`src/rtl/id_stage.sv`:
```
// ---------------------------------------------------------------------------
// id_stage -- instruction decode stage of a 5-stage MIPS-style pipeline.
//
// Decodes the fetched instruction and drives the register-file read addresses.
// Operands are forwarded from the EX/MEM and WB stages. A load-use hazard
// against the instruction held in ID/EX is detected, and the ID/EX pipeline
// register is updated each cycle.
//
// Ports
//   clk, rst                    clock; synchronous active-high reset
//   if_valid, if_instr, if_pc   instruction from fetch
//   flush                       kill the instruction entering ID/EX
//   reg_r_addr_1/2              register-file read addresses (rs, rt)
//   reg_r_data_1/2              register-file read data (combinational)
//   exm_w_en/dest/data          pending write in the EX/MEM stage
//   wb_w_en/dest/data           write in the WB stage
//   stall                       load-use hazard; fetch holds its outputs
//   id_*                        ID/EX pipeline register
// ---------------------------------------------------------------------------
module id_stage (
  input  logic        clk,
  input  logic        rst,

  input  logic        if_valid,
  input  logic [31:0] if_instr,
  input  logic [31:0] if_pc,
  input  logic        flush,

  output logic [4:0]  reg_r_addr_1,
  output logic [4:0]  reg_r_addr_2,
  input  logic [31:0] reg_r_data_1,
  input  logic [31:0] reg_r_data_2,

  input  logic        exm_w_en,
  input  logic [4:0]  exm_w_dest,
  input  logic [31:0] exm_w_data,
  input  logic        wb_w_en,
  input  logic [4:0]  wb_w_dest,
  input  logic [31:0] wb_w_data,

  output logic        stall,

  output logic        id_valid,
  output logic [31:0] id_pc,
  output logic [31:0] id_op_a,
  output logic [31:0] id_op_b,
  output logic [31:0] id_imm,
  output logic [4:0]  id_dest,
  output logic        id_w_en,
  output logic        id_is_load,
  output logic        id_is_store,
  output logic [5:0]  id_opcode,
  output logic [5:0]  id_funct
);

  localparam logic [5:0] OP_RTYPE = 6'h00;
  localparam logic [5:0] OP_ADDI  = 6'h08;
  localparam logic [5:0] OP_ANDI  = 6'h0C;
  localparam logic [5:0] OP_ORI   = 6'h0D;
  localparam logic [5:0] OP_LUI   = 6'h0F;
  localparam logic [5:0] OP_LW    = 6'h23;
  localparam logic [5:0] OP_SW    = 6'h2B;

  // Instruction fields
  logic [5:0] opcode;
  logic [4:0] rs, rt, rd;
  logic [5:0] funct;

  assign opcode = if_instr[31:26];
  assign rs     = if_instr[25:21];
  assign rt     = if_instr[20:16];
  assign rd     = if_instr[15:11];
  assign funct  = if_instr[5:0];

  // Read addresses depend only on the instruction bits, not on valid or reset.
  assign reg_r_addr_1 = rs;
  assign reg_r_addr_2 = rt;

  // Operand select: the younger EX/MEM result wins over WB, which wins over
  // the register file. Register 0 is hard-wired to zero whatever is pending.
  function automatic logic [31:0] fwd_sel(
    input logic [4:0]  addr,
    input logic [31:0] rf_data,
    input logic        e_en,
    input logic [4:0]  e_dest,
    input logic [31:0] e_data,
    input logic        w_en,
    input logic [4:0]  w_dest,
    input logic [31:0] w_data
  );
    if (addr == 5'd0)                   return 32'd0;
    else if (e_en && (e_dest == addr))  return e_data;
    else if (w_en && (w_dest == addr))  return w_data;
    else                                return rf_data;
  endfunction

  logic [31:0] op_a, op_b, imm;

  assign op_a = fwd_sel(rs, reg_r_data_1, exm_w_en, exm_w_dest, exm_w_data,
                        wb_w_en, wb_w_dest, wb_w_data);
  assign op_b = fwd_sel(rt, reg_r_data_2, exm_w_en, exm_w_dest, exm_w_data,
                        wb_w_en, wb_w_dest, wb_w_data);
  assign imm  = {{16{if_instr[15]}}, if_instr[15:0]};

  // Control decode
  logic [4:0] dec_dest;
  logic       dec_w_en_raw;
  logic       dec_w_en;
  logic       dec_is_load;
  logic       dec_is_store;

  always_comb begin
    // NOTE: every output gets a default before the case so no path leaves a
    // signal unassigned, which would infer a latch.
    dec_dest     = 5'd0;
    dec_w_en_raw = 1'b0;
    dec_is_load  = 1'b0;
    dec_is_store = 1'b0;
    unique case (opcode)
      OP_RTYPE: begin
        dec_dest     = rd;
        dec_w_en_raw = 1'b1;
      end
      OP_ADDI, OP_ANDI, OP_ORI, OP_LUI: begin
        dec_dest     = rt;
        dec_w_en_raw = 1'b1;
      end
      OP_LW: begin
        dec_dest     = rt;
        dec_w_en_raw = 1'b1;
        dec_is_load  = 1'b1;
      end
      OP_SW: begin
        dec_is_store = 1'b1;
      end
      default: ;
    endcase
  end

  // Writes to register 0 are architecturally discarded, so they never forward.
  assign dec_w_en = dec_w_en_raw && (dec_dest != 5'd0);

  // Load-use: the load in ID/EX has no data until MEM, so the consumer waits
  // one cycle and then picks the value up through EX/MEM forwarding. rt is
  // compared for every opcode, which is conservative for I-type consumers.
  assign stall = if_valid && id_valid && id_is_load && (id_dest != 5'd0) &&
                 ((id_dest == rs) || (id_dest == rt));

  // ID/EX register. Priority: rst > flush > stall > normal load.
  // On flush or stall only the control bits are cleared; the datapath fields
  // are don't-care while id_valid is low, so they are simply held.
  always_ff @(posedge clk) begin
    // NOTE: non-blocking assignments keep every register sampling the values
    // from before this edge, independent of statement order.
    if (rst) begin
      id_valid    <= 1'b0;
      id_pc       <= 32'd0;
      id_op_a     <= 32'd0;
      id_op_b     <= 32'd0;
      id_imm      <= 32'd0;
      id_dest     <= 5'd0;
      id_w_en     <= 1'b0;
      id_is_load  <= 1'b0;
      id_is_store <= 1'b0;
      id_opcode   <= 6'd0;
      id_funct    <= 6'd0;
    end else if (flush || stall) begin
      id_valid    <= 1'b0;
      id_w_en     <= 1'b0;
      id_is_load  <= 1'b0;
      id_is_store <= 1'b0;
    end else begin
      id_valid    <= if_valid;
      id_pc       <= if_pc;
      id_op_a     <= op_a;
      id_op_b     <= op_b;
      id_imm      <= imm;
      id_dest     <= dec_dest;
      id_w_en     <= if_valid && dec_w_en;
      id_is_load  <= if_valid && dec_is_load;
      id_is_store <= if_valid && dec_is_store;
      id_opcode   <= opcode;
      id_funct    <= funct;
    end
  end

endmodule

```
`config.mk`:
```
export PLATFORM = ihp-sg13g2
export DESIGN_NAME = id_stage
export DESIGN_NICKNAME = d
export VERILOG_FILES = /design/src/rtl/id_stage.sv
export SDC_FILE = /design/constraint.sdc
export NUM_CORES = 1
export LEC_CHECK = 0
export BUFFER_PORTS_ARGS = -buffer_cell sg13g2_buf_2
export CAP_MARGIN = 15
export CORE_MARGIN = 18
export CORE_UTILIZATION = 35
export CTS_CLUSTER_DIAMETER = 30
export CTS_CLUSTER_SIZE = 5
export DETAILED_ROUTE_END_ITERATION = 7
export PLACE_DENSITY = 0.68
export SYNTH_ARGS = -nofsm -noshare
export SYNTH_HDL_FRONTEND = slang
export SYNTH_SLANG_ARGS = --single-unit
```
`constraint.sdc`:
```
create_clock -name clk -period 1.88 [get_ports clk]
set_clock_uncertainty 0.1 [all_clocks]
set_input_delay 0 -clock clk [delete_from_list [all_inputs] [get_ports clk]]
set_output_delay 0 -clock clk [all_outputs]
set_load 0.02 [all_outputs]
```
==> run_results.csv <==
group,metric,value,unit
outcome,status,"finished, violations left",
outcome,violations,"fanout limit",
final_layout,final_cell_mix,"382 x buf_2, 192 x dlygate4sd3_1, 127 x dfrbpq_1, 127 x tiehi, 113 x mux2_1",
clocking,clk_pin_slew_worst_paths,30,ps
floorplanning,die_width,234,um
timing,hold_viol_final,0,
synthesis,synthCells,740,
routing,drt_pass1_iterations,4,
pwr,p_per_area,394,nW/um^2
routing,wl_metal2,22000,um
final_layout,final_nets,1675,
worst_setup_path,required,2020,ps
global_route,overflow,0,
final_layout,fin_util,56.7,%
global_route,antenna_found_initial,0,
global_route,track_usage,10.1,%
floorplanning,start_util,35.2,%
timing,tns,0,ps
worst_setup_path,setup.worst_path.class,"reg2reg",
clocking,insertion_delay,360,ps
worst_setup_path,arrival,1920,ps
timing,relSlewSlack,88.5,%
final_layout,layout_commonest_cell,"buf_2",
routing,ant_nets,0,
timing,slew_viol_final,0,
clocking,cts_htree_levels,5,
timing,rsz0062_at_grt,"false",
placement,dp_hpwl,31300,um
clocking,cts_sinks,127,
placement,gp_congestion,0.607,
run,cap_violations,0,
routing,drcViolationCount,0,
synthesis,synth.avg_cell_area,18.5,um^2
worst_setup_path,cpMaxStageDelayCell,"dfrbpq_1",
final_layout,area_growth,61.0,%
floorplanning,coreArea,38800,um^2
timing,drv_fanout,1,
synthesis,synth_cell_types,32,
global_route,grt_pass1_vias,8037,
routing,metal3WireLength,19600,um
hold_path,hold_class,"in2reg",
worst_setup_path,path_max_fanout,8,
worst_setup_path,path_cells,"xor2_1 -> nor3_1 -> a22oi_1 -> o21ai_1 -> buf_2 -> buf_8 -> buf_1 -> mux2_1 -> nor2b_2",
routing,routed_wl,42800,um
routing,post_drt_wl_per_cell,29.2,um
clocking,cts_root_buf,"buf_8",
timing,post-route-period-util,94.6,%
final_layout,final_cells,1466,
floorplanning,tap_cells,0,
worst_setup_path,critical_path_buf_inv_count,3,
synthesis,ys_ff_latch,127,
placement,io_buffer_count,367,
placement,placed_cells,1223,
synthesis,ys_seq_area_share,45.5,%
placement,dp_slack,135,ps
floorplanning,die_area,54600,um^2
timing,tightest_slew,288,ps
clocking,clockBufferDepth,3,
floorplanning,placementRows,52,
synthesis,netlist_area,13700,um^2
clocking,cts_inserted_buffers,49,
worst_setup_path,critical-path-top-delay-family,"buffers and inverters",
timing,setup_violations,0,
timing,period_needed,1780,ps
timing,fmax,562,MHz
floorplanning,ioPinCount,368,
routing,post_drt_via_cell_ratio,5.17,
worst_setup_path,slowest_delay,230,ps
floorplanning,die_h,234,um
worst_setup_path,crit_path_end_kind,"flop",
pwr,ir_drop,7.19,mV
final_layout,drive_above_1_share,33.8,%
worst_setup_path,critPathLaunchType,"flop",
routing,wl_metal4,1220,um
routing,drtIter0Drc,391,
timing,worst_slack,101,ps
clocking,tritoncts,"done",
global_route,grt_max_degree,17,
routing,num_vias,7585,
pwr,power,8.68,mW
pwr,p_leak,1260,nW
final_layout,antenna-diode-count,0,
global_route,grt_pass1_wl,62300,um
synthesis,synth_warnings,1,
-- cell usage after synthesis --
cell type	instances	area, um^2
xnor2_1	4	58.1
nand2b_2	1	14.5
nor2b_1	25	227
dfrbpq_1	127	6220
nor3_1	6	54.4
buf_2	7	63.5
nand3_1	3	27.2
buf_4	9	131
and2_1	64	581
or2_1	2	18.1
o21ai_1	69	626
nand2_1	65	472
tiehi	1	7.26
or3_1	2	25.4
buf_1	51	370
buf_8	11	259
nor4_2	2	43.5
buf_16	11	499
nor2b_2	39	495
nand2b_1	3	27.2
xor2_1	26	377
a221oi_1	5	72.6
a22oi_1	1	10.8
a21oi_1	66	599
mux2_2	5	99.8
mux2_1	113	2050
nor3_2	1	16.3
and3_1	5	63.5
or4_1	2	29.0
nor4_1	7	76.2
inv_1	2	10.9
nor2_1	5	36.3
-- stage by stage --
stage / cell area (um^2) / hold slack, ps
4_1_cts: 21900 / 4.71
6_report: 22000 / 20.4
3_3_place_gp: 17300 / 76.6
5_1_grt: 22000 / 35.5
3_5_place_dp: 17300 / 76.8
2_1_floorplan: 14600 / -42.5
-- cells by family (layout without fill, tap and decap cells) --
group / count (synthesis) / count (layout) / synth area share [%]
DFF: 127 / 127 / 45.5
and+or+nand+nor: 232 / 232 / 16.1
other: 1 / 127 / 0.0531
AOI/OAI and AO/OA: 141 / 141 / 9.57
xor gates and xnor gates: 30 / 30 / 3.19
muxes: 118 / 118 / 15.7
buffers and inverters: 91 / 691 / 9.76
-- worst min-delay path: cells and delay by family --
family          cells  cell delay [ps]
buf+inv             1              100
compound gates      1               80
simple gates        3              240
-- sequential cells by signal, indices dropped and copies added (netlist names) --
signal and cells:
id_op_b 32, id_imm 16, id_valid 1, id_opcode 6
id_pc 32, id_is_store 1, id_w_en 1, id_dest 5
id_is_load 1, id_op_a 32
-- layout make-up --
type / instances / area (um^2)
inverters: 2 / 10.9
fillers: 2029 / 16800
clock buffers: 49 / 1500
multi-input cells: 521 / 6110
clock inverters: 1 / 5.44
repair buffers: 639 / 7220
flip-flops and latches: 127 / 6220
tie cells: 127 / 922
-- final timing paths --
check / startpoint / to / slack (ps) / cells past startpoint
min: if_instr[20] / id_w_en / 20 / 5
min reg2reg: id_op_a[28] / id_op_a[28] / 180 / 2
max reg2reg: id_dest[0] / id_pc[13] / 100 / 9
max: id_dest[0] / id_pc[13] / 100 / 9
-- power by group --
part	switching (mW)	total [mW]	internal, mW
Clock	1.04	3.56	2.52
Sequential	0.0583	3.90	3.85
Combinational	0.518	1.21	0.695
Total	1.61	8.68	7.06
-- per-layer routing --
metal   vias up  GRT usage [%]  part of all wire, %
Metal1     3915              -                    -
Metal2     3484           24.6                   51
Metal3      186           16.5                   46
Metal4        0          0.200                  2.9
Metal5        -              0                    0
-- timing repair --
| action | 4_1_cts | 5_1_grt |
|---|---|---|
| endpoints found under the hold margin | 127 | 1 |
| hold buffers | 191 | 1 |
| gates resized for setup | 0 | 3 |
| endpoints found under the setup margin | 0 | 13 |
| setup buffers | 0 | 1 |
No activity file was read; power rests on OpenSTA's default activity.
